`src/rtl/prog_fsm_pkg.sv`:
```
// Shared constants for the table-driven FSM engine: default widths,
// entry layout and output-mode encodings.
package prog_fsm_pkg;

   // Default widths (match the original fixed 3-bit-state / 2-bit-input machines)
   localparam int DEF_IN_W    = 2;
   localparam int DEF_ST_W    = 3;
   localparam int DEF_OUT_W   = 3;
   localparam int DEF_DWELL_W = 4;

   // Entry layout is {next[ST_W], out[OUT_W]}: out sits at bit 0 and next
   // starts right above it, so the next-field offset is OUT_W.
   localparam int ENT_OUT_LSB = 0;

   // Output mode encodings for the MEALY parameter
   localparam int MODE_MOORE = 0;
   localparam int MODE_MEALY = 1;

   // Bit offset of the next-state field for a given output width
   function automatic int ent_next_lsb(input int out_w);
      return ENT_OUT_LSB + out_w;
   endfunction

endpackage

```
`src/rtl/prog_fsm_table.sv`:
```
// Transition table: storage array plus per-entry valid bits. Asynchronous
// read, synchronous write, bulk invalidate. Reset only clears valid bits.
module prog_fsm_table
   import prog_fsm_pkg::*;
#(
   parameter int ST_W  = DEF_ST_W,
   parameter int IN_W  = DEF_IN_W,
   parameter int OUT_W = DEF_OUT_W
) (
   input  logic                 clk,
   input  logic                 reset,
   input  logic                 we_i,
   input  logic [ST_W+IN_W-1:0] waddr_i,
   input  logic [ST_W-1:0]      wnext_i,
   input  logic [OUT_W-1:0]     wout_i,
   input  logic                 clr_i,
   input  logic [ST_W+IN_W-1:0] raddr_i,
   output logic [ST_W-1:0]      rnext_o,
   output logic [OUT_W-1:0]     rout_o,
   output logic                 rvalid_o
);

   localparam int AW       = ST_W + IN_W;
   localparam int DEPTH    = 1 << AW;
   localparam int ENT_W    = ST_W + OUT_W;
   localparam int NEXT_LSB = ent_next_lsb(OUT_W);

   logic [ENT_W-1:0] mem_q [DEPTH];
   logic [DEPTH-1:0] valid_q, valid_d;
   logic [ENT_W-1:0] rent;

   // Entry data: plain storage, deliberately left untouched by reset
   always_ff @(posedge clk) begin
      if (we_i) mem_q[waddr_i] <= {wnext_i, wout_i};
   end

   // Valid-bit next state: clear first so a same-edge write survives it
   always_comb begin
      valid_d = valid_q;
      if (clr_i) valid_d = '0;
      if (we_i)  valid_d[waddr_i] = 1'b1;
   end

   // Valid-bit register, invalidated on reset
   always_ff @(posedge clk or negedge reset) begin
      if (!reset) valid_q <= '0;
      else        valid_q <= valid_d;
   end

   // Asynchronous read sees pre-edge contents, giving read-before-write
   assign rent     = mem_q[raddr_i];
   assign rnext_o  = rent[NEXT_LSB +: ST_W];
   assign rout_o   = rent[ENT_OUT_LSB +: OUT_W];
   assign rvalid_o = valid_q[raddr_i];

endmodule

```
`src/rtl/prog_fsm.sv`:
```
// Runtime-programmable FSM engine: state, sticky error, dwell counter and
// Moore/Mealy output around a writable transition table.
module prog_fsm
   import prog_fsm_pkg::*;
#(
   parameter int IN_W        = DEF_IN_W,
   parameter int ST_W        = DEF_ST_W,
   parameter int OUT_W       = DEF_OUT_W,
   parameter int RESET_STATE = 0,
   parameter int MEALY       = MODE_MOORE,
   parameter int DWELL_W     = DEF_DWELL_W
) (
   input  logic                 clk,
   input  logic                 reset,
   input  logic                 en,
   input  logic [IN_W-1:0]      a,
   output logic [OUT_W-1:0]     saida,
   output logic [ST_W-1:0]      estado,
   input  logic                 cfg_we,
   input  logic [ST_W+IN_W-1:0] cfg_addr,
   input  logic [ST_W-1:0]      cfg_next,
   input  logic [OUT_W-1:0]     cfg_out,
   input  logic                 cfg_clr,
   output logic                 err,
   input  logic                 err_clr,
   output logic [DWELL_W-1:0]   dwell
);

   localparam logic [ST_W-1:0]    RST_ST    = ST_W'(RESET_STATE);
   localparam logic [DWELL_W-1:0] DWELL_MAX = '1;

   logic [ST_W-1:0]      state_q, state_d;
   logic                 err_q, err_d;
   logic [DWELL_W-1:0]   dwell_q, dwell_d;
   logic [ST_W+IN_W-1:0] idx;
   logic [ST_W-1:0]      rd_next;
   logic [OUT_W-1:0]     rd_out;
   logic                 rd_valid;
   logic                 step_ok, step_bad;

   assign idx      = {state_q, a};
   assign step_ok  = en &  rd_valid;
   assign step_bad = en & ~rd_valid;

   prog_fsm_table #(
      .ST_W (ST_W),
      .IN_W (IN_W),
      .OUT_W(OUT_W)
   ) u_table (
      .clk     (clk),
      .reset   (reset),
      .we_i    (cfg_we),
      .waddr_i (cfg_addr),
      .wnext_i (cfg_next),
      .wout_i  (cfg_out),
      .clr_i   (cfg_clr),
      .raddr_i (idx),
      .rnext_o (rd_next),
      .rout_o  (rd_out),
      .rvalid_o(rd_valid)
   );

   // Next state, sticky error (set beats clear) and saturating dwell count
   always_comb begin
      state_d = state_q;
      err_d   = err_q;
      dwell_d = dwell_q;
      if (err_clr) err_d = 1'b0;
      if (step_ok) begin
         state_d = rd_next;
         if (rd_next == state_q)
            dwell_d = (dwell_q == DWELL_MAX) ? dwell_q : dwell_q + DWELL_W'(1);
         else
            dwell_d = '0;
      end else if (step_bad) begin
         state_d = RST_ST;
         err_d   = 1'b1;
         dwell_d = '0;
      end
   end

   // Sequencer registers
   always_ff @(posedge clk or negedge reset) begin
      if (!reset) begin
         state_q <= RST_ST;
         err_q   <= 1'b0;
         dwell_q <= '0;
      end else begin
         state_q <= state_d;
         err_q   <= err_d;
         dwell_q <= dwell_d;
      end
   end

   generate
      if (MEALY == MODE_MEALY) begin : g_mealy
         // Combinational output follows a and estado, regardless of en
         always_comb begin
            saida = '0;
            if (rd_valid) saida = rd_out;
         end
      end else begin : g_moore
         logic [OUT_W-1:0] out_q, out_d;

         // Moore output loads with the state: entry out on valid, 0 on invalid
         always_comb begin
            out_d = out_q;
            if (step_ok)       out_d = rd_out;
            else if (step_bad) out_d = '0;
         end

         // Moore output register
         always_ff @(posedge clk or negedge reset) begin
            if (!reset) out_q <= '0;
            else        out_q <= out_d;
         end

         assign saida = out_q;
      end
   endgenerate

   assign estado = state_q;
   assign err    = err_q;
   assign dwell  = dwell_q;

endmodule

```
`config.mk`:
```
export PLATFORM = asap7
export DESIGN_NAME = prog_fsm
export DESIGN_NICKNAME = d
export VERILOG_FILES = /design/src/rtl/prog_fsm_pkg.sv /design/src/rtl/prog_fsm_table.sv /design/src/rtl/prog_fsm.sv
export SDC_FILE = /design/constraint.sdc
export NUM_CORES = 1
export LEC_CHECK = 0
export BUFFER_PORTS_ARGS = -buffer_cell BUFx2_ASAP7_75t_R
export CAP_MARGIN = 20
export CORE_MARGIN = 1.5
export CORE_UTILIZATION = 45
export CORNER = TC
export CTS_BUF_LIST = BUFx16f_ASAP7_75t_R
export DETAILED_ROUTE_END_ITERATION = 8
export PLACE_DENSITY = 0.64
export SYNTH_ARGS = -nofsm -noshare
export SYNTH_HDL_FRONTEND = slang
export SYNTH_HIERARCHICAL = 1
export SYNTH_MINIMUM_KEEP_SIZE = 0
export SYNTH_SLANG_ARGS = --single-unit
```
`constraint.sdc`:
```
# times in ps, capacitances in fF
create_clock -name clk -period 940 [get_ports clk]
set_clock_uncertainty 10 [all_clocks]
set_input_delay 141 -clock clk [delete_from_list [all_inputs] [get_ports clk]]
set_output_delay 141 -clock clk [all_outputs]
set_load 1 [all_outputs]
```
Yosys cells after proc, flatten, opt, wreduce, memory -nomap -nowiden --
Memory sizes are Yosys's and may differ from the RTL's. Cells that the tools add are included.
Word-level totals: register bits 43, latch bits 0, memory bits (writable) 192, memory bits (read-only) 0, input port bits 19, logic and storage cells 38, memories 1
Memory list:
- u_table.mem_q | words 32, bits a word 6, read ports 1, clocked after memory_dff 0, wr ports 1, RTL line prog_fsm_table.sv:28 | logic [ENT_W-1:0] mem_q [DEPTH];
Operators by class: add/subtract/negate cells 1, $mul 0, div/mod/pow operators 0, order comparisons 3, equal/unequal tests 3, shift-type cells 0, multiplexer cells 18, bitwise operators 4, reductions and logical operators 3
Operators with widths (count):
- $mux 32 | 2
- $or 32x32->32 | 1
- $mux 4 | 4
- $lt 5x6->1 const B | 2
- $mux 3 | 3
- $mux 1 | 7
- $bmux 1 s5 | 1
- $demux 1 s5 | 1
- $ge 5x1->1 const B | 1
- $add 4x1->4 const B | 1
- $eq 4x4->1 const B | 1
- $eq 3x3->1 | 1
- $ne 3x3->1 const B | 1
- $and 1x1->1 | 2
- $reduce_and 2->1 | 1
- $reduce_bool 2->1 | 1
- $logic_and 1x1->1 | 1
- $not 1->1 | 1

Longest topological paths before layout --
Gate-level depths: netlist of the first run.
depth in word-level cells 6, mapped depth 11, mapped depth without buffers 9

By module --
Netlist of the first run, hierarchy kept.
Modules (own cells, without submodules):
- prog_fsm_table | instances 1, cells each 1178, area each 154.242 µm², seq. area each 68.118 µm²
- prog_fsm | instances 1, cells each 49, area each 7.727 µm², seq. area each 4.170 µm²

Worst setup path after synthesis of the first run --
Ideal clock, no wire load.
kind in2reg, start in a[1], end reg dwell_q[2], in the netlist dwell[2], data arrival time 434.8 ps, data required time 910.3 ps, slack 475.5 ps, cell stages on the path 10, path buffers 3, path through BUFx6f BUFx12f BUFx6f OA211x2 OR3x1 AO33x2 AO221x1 XOR2x2 AND4x2 OA211x2
RTL lines:
- start: declaration | RTL line prog_fsm.sv:16 | input logic [IN_W-1:0] a,
- $mem_v2 32x6 (*)
- named net rd_next[1] | RTL line prog_fsm.sv:36 | logic [ST_W-1:0] rd_next;
- $eq 3x3->1 (*) | RTL line prog_fsm.sv:71 | if (rd_next == state_q)
- $ne 3x3->1 (no source line) / $mux 4 (equally long branches)
- $reduce_and 2->1 (no source line) / $mux 4 (equally long branches)
- end signal: assignment | RTL line prog_fsm.sv:91 | dwell_q <= dwell_d;
- end: declaration | RTL line prog_fsm.sv:34 | logic [DWELL_W-1:0] dwell_q, dwell_d;
The timed path passes the listed nets; every way through them passes the cells marked *. The select of a mux whose other input is x is not followed. A chain may end at the register's enable or synchronous reset.

Final worst setup path of the first run --
Same ends and word-level chain as after synthesis.

==> results of run 1 <==
## area by class of cell
| cell class | instances | area [sq um] |
|---|---|---|
| clock buffers | 16 | 5.13 |
| clock inverters | 10 | 0.933 |
| fillers | 1799 | 185 |
| inverters | 98 | 4.37 |
| multi-input cells | 797 | 77.2 |
| flip-flops and latches | 235 | 72.3 |
| well taps | 138 | 4.02 |
| tie cells | 43 | 1.88 |
| repair buffers | 32 | 2.54 |
## cells by family after synthesis
group / synth area share
AND/OR/NAND/NOR: 0.231
AO/OA/AOI/OAI: 0.243
flip-flops: 0.446
buffers and inverters: 0.0763
XOR/XNOR: 0.00297
other: 0.000540
## where the power goes
group / internal (W) / switching, W
clock network: 0.000122 / 0.000111
logic: 0.000123 / 0.0000980
registers: 0.000363 / 0.0000366
## flip-flops by register name, summed over array words and instances, names as in the netlist
name,flops
u_table/mem_q,192
u_table/valid_q,32
dwell,4
estado,3
saida,3
err,1
## worst max path at each step
stage	slack, ps	to	startpoint
2_1_floorplan	476	dwell[2]	a[1]
3_3_place_gp	307	dwell[1]	a[1]
3_5_place_dp	304	dwell[1]	a[1]
4_1_cts	348	dwell[1]	estado[0]
5_1_grt	325	dwell[2]	estado[0]
6_report	335	dwell[2]	a[1]
## per-layer routing
metal | vias to the layer above | wire length, microns
M7 | - | 0
M6 | 0 | 0
M5 | 0 | 73
M4 | 46 | 251
M3 | 454 | 1660
M2 | 6124 | 1430
M1 | 4075 | -
## worst reg2reg max path: cells and delay by family (launching register included)
family	cells	stage delay, ps
AOI/OAI and AO/OA	4	193
xor gates and xnor gates	1	35
buffers and inverters	2	199
DFF	1	64
and+or+nand+nor	2	74
## layout by cell type, fill, tap and decap left out, types with 2 or more instances in the layout
| master | synthesis | routed |
|---|---|---|
| NAND2x1 | 266 | 266 |
| DFFHQNx1 | 192 | 192 |
| OA21x2 | 128 | 128 |
| AO21x1 | 101 | 101 |
| INVx1 | 94 | 97 |
| OA211x2 | 68 | 68 |
| AND3x1 | 51 | 51 |
| NOR2x1 | 43 | 43 |
| DFFASRHQNx1 | 43 | 43 |
| TIEHIx1 | 2 | 43 |
| OAI21x1 | 31 | 31 |
| OR3x1 | 30 | 30 |
| BUFx2 | 74 | 28 |
| AO33x2 | 23 | 23 |
| BUFx16f | 0 | 16 |
| AND2x2 | 13 | 13 |
| OR2x2 | 10 | 10 |
| INVx2 | 3 | 7 |
| AO22x1 | 6 | 6 |
| OR4x1 | 5 | 5 |
| OR5x1 | 4 | 4 |
| AO221x1 | 4 | 4 |
| OAI22x1 | 3 | 3 |
| XOR2x2 | 3 | 3 |
| BUFx3 | 11 | 2 |
## stage by stage
step | instance area, sq um | cells
6_report | 168 | 1369
5_1_grt | 168 | 1369
4_1_cts | 168 | 1369
3_5_place_dp | 162 | 1343
3_3_place_gp | 162 | 1343
2_1_floorplan | 164 | 1268
==> metrics, run 1 <==
GPL Wtd Cong=around 0.56; Post-DP HPWL=around 2.1 mm; GR Util M2=0.203; worst reg2reg path depth=9; Netlist cell types=36; H-tree depth=1; WHS Endpoint=u_table/mem_q[30][2]; largest net degree at the start of global routing=between 100 and 150; YS warnings=33; CTS tree=built; overall routing resource usage=0.0834; DRC violations left=0; clock root cell=BUFx16f; Pleak=135 nW; final hold slack=~44 ps; CTS resizes=0; Critical Path RT=977 ps; nets=around 1200; I/O Buffers=29; flop-to-flop setup slack=roughly 350 ps; Seq/Total Area, Yosys=0.446; Yosys top cell area share=0.346; setup slack at placement=about 300 ps; antenna cells=0; Least-Margin Pin Slew=about 240 ps; Syn Area/Cell=around 0.13 sq um; asr flop ratio synth=0.183; Area Growth Syn to Fin=3.97%; Avg WL per Cell=~2.5 microns; via/cell ratio=roughly 7.8; clock transition at the registers of the reported paths=15 ps; Min-Delay Path Class=flip-flop to flip-flop; Core Area=roughly 350 sq um; Final Core Density=0.477; fin. max-slew vios=0; Post-Route WL=3.41 mm; max cap viols=0; CP Capture Type=flip-flop; crit path launch type=primary input; Starting Density=0.459; wire length of the first global-routing pass=5.21 mm; peak supply drop=around 1.7 mV; Die Height=about 22 microns; M4 Use GR=0.0162; FF-to-FF End=dwell[2]; CP arrival=around 640 ps; io pins=30; count leader, synth=NAND2x1; Crit Path Class=primary input to flip-flop; ANT nets after route=0; worst-skew pair later-pin latency=around 72 ps; CTS sink count=235; M3 Track Usage GR=0.170; # setup viols final=0; setup repair bufs after CTS=0; total power=~0.00085 W; CTS buffer count=15; drt first-iter violations=230; Worst Min Path Start=u_table/mem_q[30][2]; Die ar.=just under 500 sq um; CP max-delay cell=BUFx10; Post-CTS Hold Fix Bufs=0; global route total overflow=0; CP dominant cell by count=OA211x2; largest cells by area after synthesis=DFFHQNx1 35%, NAND2x1 14%, DFFASRHQNx1 10%, OA21x2 8.1%, AO21x1 5.5%; status=completed; cell area after synthesis=around 160 sq um; worst-path fanout max=100; most instantiated cells after synthesis=266 x NAND2x1, 192 x DFFHQNx1, 128 x OA21x2; via count=around 11000; die width=around 22 microns; area leader, netlist=DFFHQNx1; r2r startpoint=estado[0]; final hold vios=0; post-layout min period=605 ps; layout cell share with drive strength beyond 1=0.250; Power Dens Cells=between 5000 and 6000 nW/um^2; Period Utilization, post-route=0.643; row cnt=69; Pre-antenna DRT Iters=3; sum of negative setup slack=0 ps; RSZ-0062 raised after global routing=false; vias in the first global route=9261; critical-path cell list=BUFx5 > BUFx10 > NAND2x1 > OA211x2 > OR3x1 > AO33x2 > AO221x1 > XOR2x2 > AND4x2 > OA211x2; Yosys reg bits=approximately 240; PnR worst setup slack=between 300 and 400 ps; WP depth=10; worst hold stages=1; Post-Synthesis Cells=roughly 1200; CP top delay family=buffers and inverters; Slew headroom=0.234; Main synth FF type=DFFHQNx1; FMAX=around 1700 MHz; clk buf depth=3; Buf/Inv on CP=2; max incr delay on CP=83 ps; most crowded layer after global routing=M2
Note: power is estimated with default switching activity, not from simulation.
==> run 2: changes to the inputs <==
Settings changed: ABC_AREA set to 1, PLACE_DENSITY 0.64 to 0.66.
Clock period 940 ps to 500 ps, I/O delays scaled along.
==> run 2 against run 1 <==
Against the previous run: first-iteration DRC count is 0.87% lower; worst hold slack got worse by 36 ps; sequential share of layout area is 4.9 points lower; count of clock-buffer cells in the layout is the same; non-clock buffer count grew 27; utilization decreased by 0.45 points; clock power is 82% higher; global-route usage rose by 0.56 points; register-to-register slack worse by 240 ps; area after synthesis up 13%; synthesized cell count increased by 26%; design area rose by 13%; critical endpoint unchanged.
==> metrics, run 2 <==
worst reg2reg path depth=11; status=completed; Netlist cell types=33; Worst Min Path Start=err_clr; Yosys reg bits=235; setup repair bufs after CTS=0; antenna cells=0; # setup viols final=0; via count=12600; most instantiated cells after synthesis=261 x INVx1, 224 x AO21x1, 213 x NAND2x1; I/O Buffers=29; r2r startpoint=estado[0]; Post-Route WL=just over 4 mm; Post-CTS Hold Fix Bufs=0; post-layout min period=roughly 410 ps; Min-Delay Path Class=primary input to flip-flop; Largest Register=u_table/mem_q; FMAX=2450 MHz; nets=between 1500 and 2000; Crit Path Class=primary input to flip-flop; YS warnings=33; Critical Path RT=around 540 ps; Seq pwr share=0.482; Net Switching=0.000421 W; largest cells by area after synthesis=DFFHQNx1 31%, AO21x1 11%, NAND2x1 10%, AND3x1 9.3%, DFFASRHQNx1 8.9%; die width=~23 microns; Avg WL per Cell=between 2 and 2.5 microns; Power Dens Cells=around 7500 nW/um^2; Die ar.=538 sq um; CP Capture Type=flip-flop; CTS resizes=0; Multi-input gate area=88.7 sq um; GPL Wtd Cong=~0.58; Core Area=a little over 400 sq um; Post-DP HPWL=about 2.5 mm; switching share of power=0.294; sum of negative setup slack=0 ps; clock share of power=0.297; CTS tree=built; Seq/Total Area, Yosys=0.394; Comb pwr share=0.221; final non-filler cell total=1708; fin. max-slew vios=0; Yosys top cell area share=0.305; max cap viols=0; Period Utilization, post-route=0.817; overall routing resource usage=0.0890; max FFs per register=roughly 190; clock root cell=BUFx16f; CP arrival=approximately 440 ps; CP max-delay cell=NAND2x1; Sequential cell area=between 70 and 80 sq um; Pleak=about 160 nW; crit path launch type=primary input; Final Core Density=0.472; Post-Synthesis Cells=approximately 1500; peak supply drop=2.76 mV; ANT nets after route=0; worst-skew pair later-pin latency=70 ps; worst hold stages=2; DP Area=185 sq um; fin area=roughly 190 sq um; Main synth FF type=DFFHQNx1; global route total overflow=0; PnR worst setup slack=91.5 ps; Slew headroom=0.295; Pint=about 0.0010 W; DRC violations left=0; filler instances=2136; Least-Margin Pin Slew=226 ps; setup slack at placement=51.0 ps; WHS Endpoint=err; Area Growth Syn to Fin=3.57%; io pins=30; critical-path cell list=BUFx4 > BUFx10 > NAND2x1 > AOI21x1 > OAI21x1 > AOI21x1 > OAI21x1 > NAND2x1 > XOR2x2 > NAND2x2 > OAI21x1 > NAND3x1 > NAND2x1; Post-Place Cells=around 1700; final hold vios=0; FF-to-FF End=dwell[2]; via/cell ratio=7.36; layout cell share with drive strength beyond 1=0.0897; leading cell type in the layout, fill and taps excluded=INVx1; max incr delay on CP=45 ps; row cnt=74; wire length of the first global-routing pass=between 6 and 7 mm; cell area after synthesis=184 sq um; worst-path fanout max=74; largest net degree at the start of global routing=75; Pre-antenna DRT Iters=3; Die Height=roughly 23 microns; CTS buffer count=15; vias in the first global route=between 10000 and 15000; clock transition at the registers of the reported paths=16 ps; H-tree depth=1; area leader, netlist=DFFHQNx1; drt first-iter violations=approximately 230; count leader, synth=INVx1; asr flop ratio synth=0.183; clk buf depth=3; Syn Area/Cell=0.119 sq um; Starting Density=0.456; flop-to-flop setup slack=about 100 ps; RSZ-0062 raised after global routing=false; CTS sink count=approximately 240; most frequent cells in the layout=264 x INVx1, 224 x AO21x1, 213 x NAND2x1, 195 x AND3x1, 192 x DFFHQNx1
-- run 2: worst max-delay path by stage --
stage,endpoint,slack [ps],start
floorplan,dwell[1],139,estado[0]
global placement,dwell[2],51,a[0]
detailed placement,dwell[2],51,a[0]
CTS,dwell[2],108,estado[0]
global route,dwell[2],82,a[0]
finish,dwell[2],91,a[0]
-- run 2: layout make-up --
class / instances / area share
clock buffers: 16 / 0.0270
clock inverters: 9 / 0.00245
inverters: 269 / 0.0630
multi-input cells: 929 / 0.467
flip-flops and latches: 235 / 0.380
well taps: 148 / 0.0227
tie cells: 43 / 0.00989
repair buffers: 59 / 0.0281
-- run 2: critical path, delay by kind of cell --
| family | cells | cell delay, ps |
|---|---|---|
| and+or+nand+nor | 5 | 102 |
| xor gates and xnor gates | 1 | 39 |
| buffers and inverters | 2 | 77 |
| AOI/OAI and AO/OA | 5 | 98 |
-- run 2: per-layer routing --
metal | GRT usage | vias to the layer above | routed length [microns]
M7 | 0 | - | 0
M6 | 0 | 0 | 0
M5 | 0.0133 | 0 | 84
M4 | 0.0181 | 62 | 365
M3 | 0.185 | 669 | 2010
M2 | 0.215 | 6960 | 1590
M1 | - | 4883 | -
-- run 2: cell families after synthesis --
family | count (synthesis) | synth area share
AOI/OAI and AO/OA | 446 | 0.249
xor gates and xnor gates | 5 | 0.00445
buffers and inverters | 381 | 0.122
DFF | 235 | 0.394
other | 2 | 0.000477
and+or+nand+nor | 478 | 0.230
-- run 2: stage by stage --
step / hold slack, ps / power (W)
after detailed placement: 47.7 / 0.00102
final: 7.54 / 0.00143
after global routing: 5.45 / 0.00147
after global placement: 46.4 / 0.00102
after CTS: 5.13 / 0.00144
after floorplan: 43.8 / 0.000991
-- run 2: power groups by stage --
stage          Combinational (W)  Clock [W]  Sequential, W
2_1_floorplan           0.000286          0       0.000705
3_3_place_gp            0.000312          0       0.000707
3_5_place_dp            0.000314          0       0.000708
4_1_cts                 0.000316   0.000427       0.000692
5_1_grt                 0.000333   0.000443       0.000694
6_report                0.000317   0.000425       0.000691
==> run 3: changes to the inputs <==
Settings changed: PLACE_DENSITY 0.66 to 0.64.
Clock period 500 ps to 395 ps, I/O delays scaled along.
==> run 3 against run 2 <==
Against the previous run: setup slack lost 55 ps; critical path type is now flip-flop to flip-flop; flip-flop and latch count is the same; wire length shrank 0.37%; via count is essentially flat; global-route usage is essentially flat.
==> metrics, run 3 (synthesized netlist as in run 2, its figures left out) <==
Power Dens Cells=9410 nW/um^2; CP Capture Type=flip-flop; M4 WL=approximately 260 microns; M3 wire len=just over 2 mm; Avg WL per Cell=about 2.3 microns; CTS resizes=0; worst reg2reg path depth=11; crit path launch type=flip-flop; final non-filler cell total=roughly 1700; via count=~13000; status=completed; Pint=about 0.0013 W; H-tree depth=1; vias in the first global route=~11000; Crit Path Class=flip-flop to flip-flop; filler instances=about 2200; Least-Margin Pin Slew=224 ps; peak supply drop=roughly 3.8 mV; die width=23.2 microns; clock share of power=0.292; switching share of power=0.298; Pleak=approximately 160 nW; leading cell type in the layout, fill and taps excluded=INVx1; ANT nets after route=0; Period Utilization, post-route=0.907; Comb pwr share=0.225; worst-skew pair later-pin latency=between 60 and 70 ps; Core Area=slightly above 400 sq um; CP arrival=just under 400 ps; clk buf depth=3; wire length of the first global-routing pass=6.17 mm; most frequent cells in the layout=265 x INVx1, 224 x AO21x1, 213 x NAND2x1, 195 x AND3x1, 192 x DFFHQNx1; flop-to-flop setup slack=37 ps; drt first-iter violations=between 150 and 200; GR Util M2=0.218; M4 Use GR=0.0117; Post-Place Cells=1700; overall routing resource usage=0.0889; final hold vios=0; # setup viols final=0; antenna cells=0; Largest Register=u_table/mem_q; worst-path fanout max=30; Post-DP HPWL=2.56 mm; Slew headroom=0.299; largest net degree at the start of global routing=57; Net Switching=0.000540 W; max FFs per register=roughly 190; post-layout min period=between 300 and 400 ps; max cap viols=0; RSZ-0062 raised after global routing=false; GPL Wtd Cong=~0.57; Worst Setup SP=estado[0]; global route total overflow=0; via/cell ratio=between 7 and 8; Post-Route WL=4.03 mm; Seq pwr share=0.483; row cnt=74; clock root cell=BUFx16f; Min-Delay Path Class=primary input to flip-flop; Die Height=23.2 microns; Die ar.=between 500 and 600 sq um; Starting Density=0.456; Final Core Density=0.479; Critical Path RT=434 ps; FF-to-FF End=dwell[1]; total power=around 0.0018 W; sum of negative setup slack=0 ps; most crowded layer after global routing=M2; CTS tree=built; layout cell share with drive strength beyond 1=0.101; CTS sink count=235; FMAX=between 2000 and 3000 MHz; fin. max-slew vios=0; clock transition at the registers of the reported paths=between 15 and 20 ps; Critical Path End=dwell[1]; r2r startpoint=estado[0]; CTS buffer count=15; DRC violations left=0; Area Growth Syn to Fin=4.91%; M3 Track Usage GR=0.188; I/O Buffers=29; M2 wire length=1.68 mm; nets=roughly 1600; Pre-antenna DRT Iters=4; io pins=30
## run 3: worst max-delay path, cell delays in order, from the launching register on
cell and delay [ps]:
DFFASRHQNx1 67, INVx2 17, BUFx6f 47, OAI21x1 26, AOI21x1 20, OAI21x1 15, NAND2x1 26, XOR2x1 30
NAND2x2 14, OAI21x1 28, NAND3x1 16, NAND2x1 13
## run 3: how the worst min path moves through the flow
| stage | start | endpoint | cells past startpoint |
|---|---|---|---|
| floorplan | reset | dwell[0] | 0 |
| global placement | u_table/valid_q[9] | u_table/valid_q[9] | 1 |
| detailed placement | err | err | 1 |
| CTS | err_clr | err | 3 |
| global route | err_clr | err | 3 |
| finish | err_clr | err | 3 |
## run 3: layer usage
metal,share of wire,up-vias
M1,-,4921
M2,0.42,7051
M3,0.50,550
M4,0.064,54
M5,0.017,0
M6,0,0
M7,0,-
## run 3: what timing repair did
| action | in CTS | in global routing |
|---|---|---|
| setup buffers | 0 | 0 |
| hold endpoints to repair | 2 | 0 |
| hold buffers | 2 | 0 |
## run 3: layout make-up
cell class | count | area, sq um | area share
multi-input combinational | 929 | 88.7 | 0.461
sequential | 235 | 72.3 | 0.375
timing repair buffer | 78 | 7.92 | 0.0411
inverter | 269 | 12.0 | 0.0622
clock buffer | 15 | 4.81 | 0.0250
tie | 43 | 1.88 | 0.00977
tap | 148 | 4.32 | 0.0224
clock inverter | 11 | 0.671 | 0.00348
## run 3: metrics by stage
step / hold slack [ps] / setup slack (ps) / instance area (sq um)
6_report: 5.62 / 36.9 / 193
5_1_grt: 2.86 / 23.6 / 193
4_1_cts: 1.24 / 41.5 / 193
3_5_place_dp: 47.2 / 8.03 / 187
3_3_place_gp: 46.4 / 11.9 / 187
2_1_floorplan: 28.1 / 34.5 / 185
## run 3: power groups by stage
stage / Clock (W) / Sequential, W / Combinational [W]
after floorplan: 0 / 0.000892 / 0.000362
after global placement: 0 / 0.000895 / 0.000402
after detailed placement: 0 / 0.000896 / 0.000404
after CTS: 0.000532 / 0.000876 / 0.000407
after global routing: 0.000552 / 0.000879 / 0.000429
final: 0.000530 / 0.000875 / 0.000407
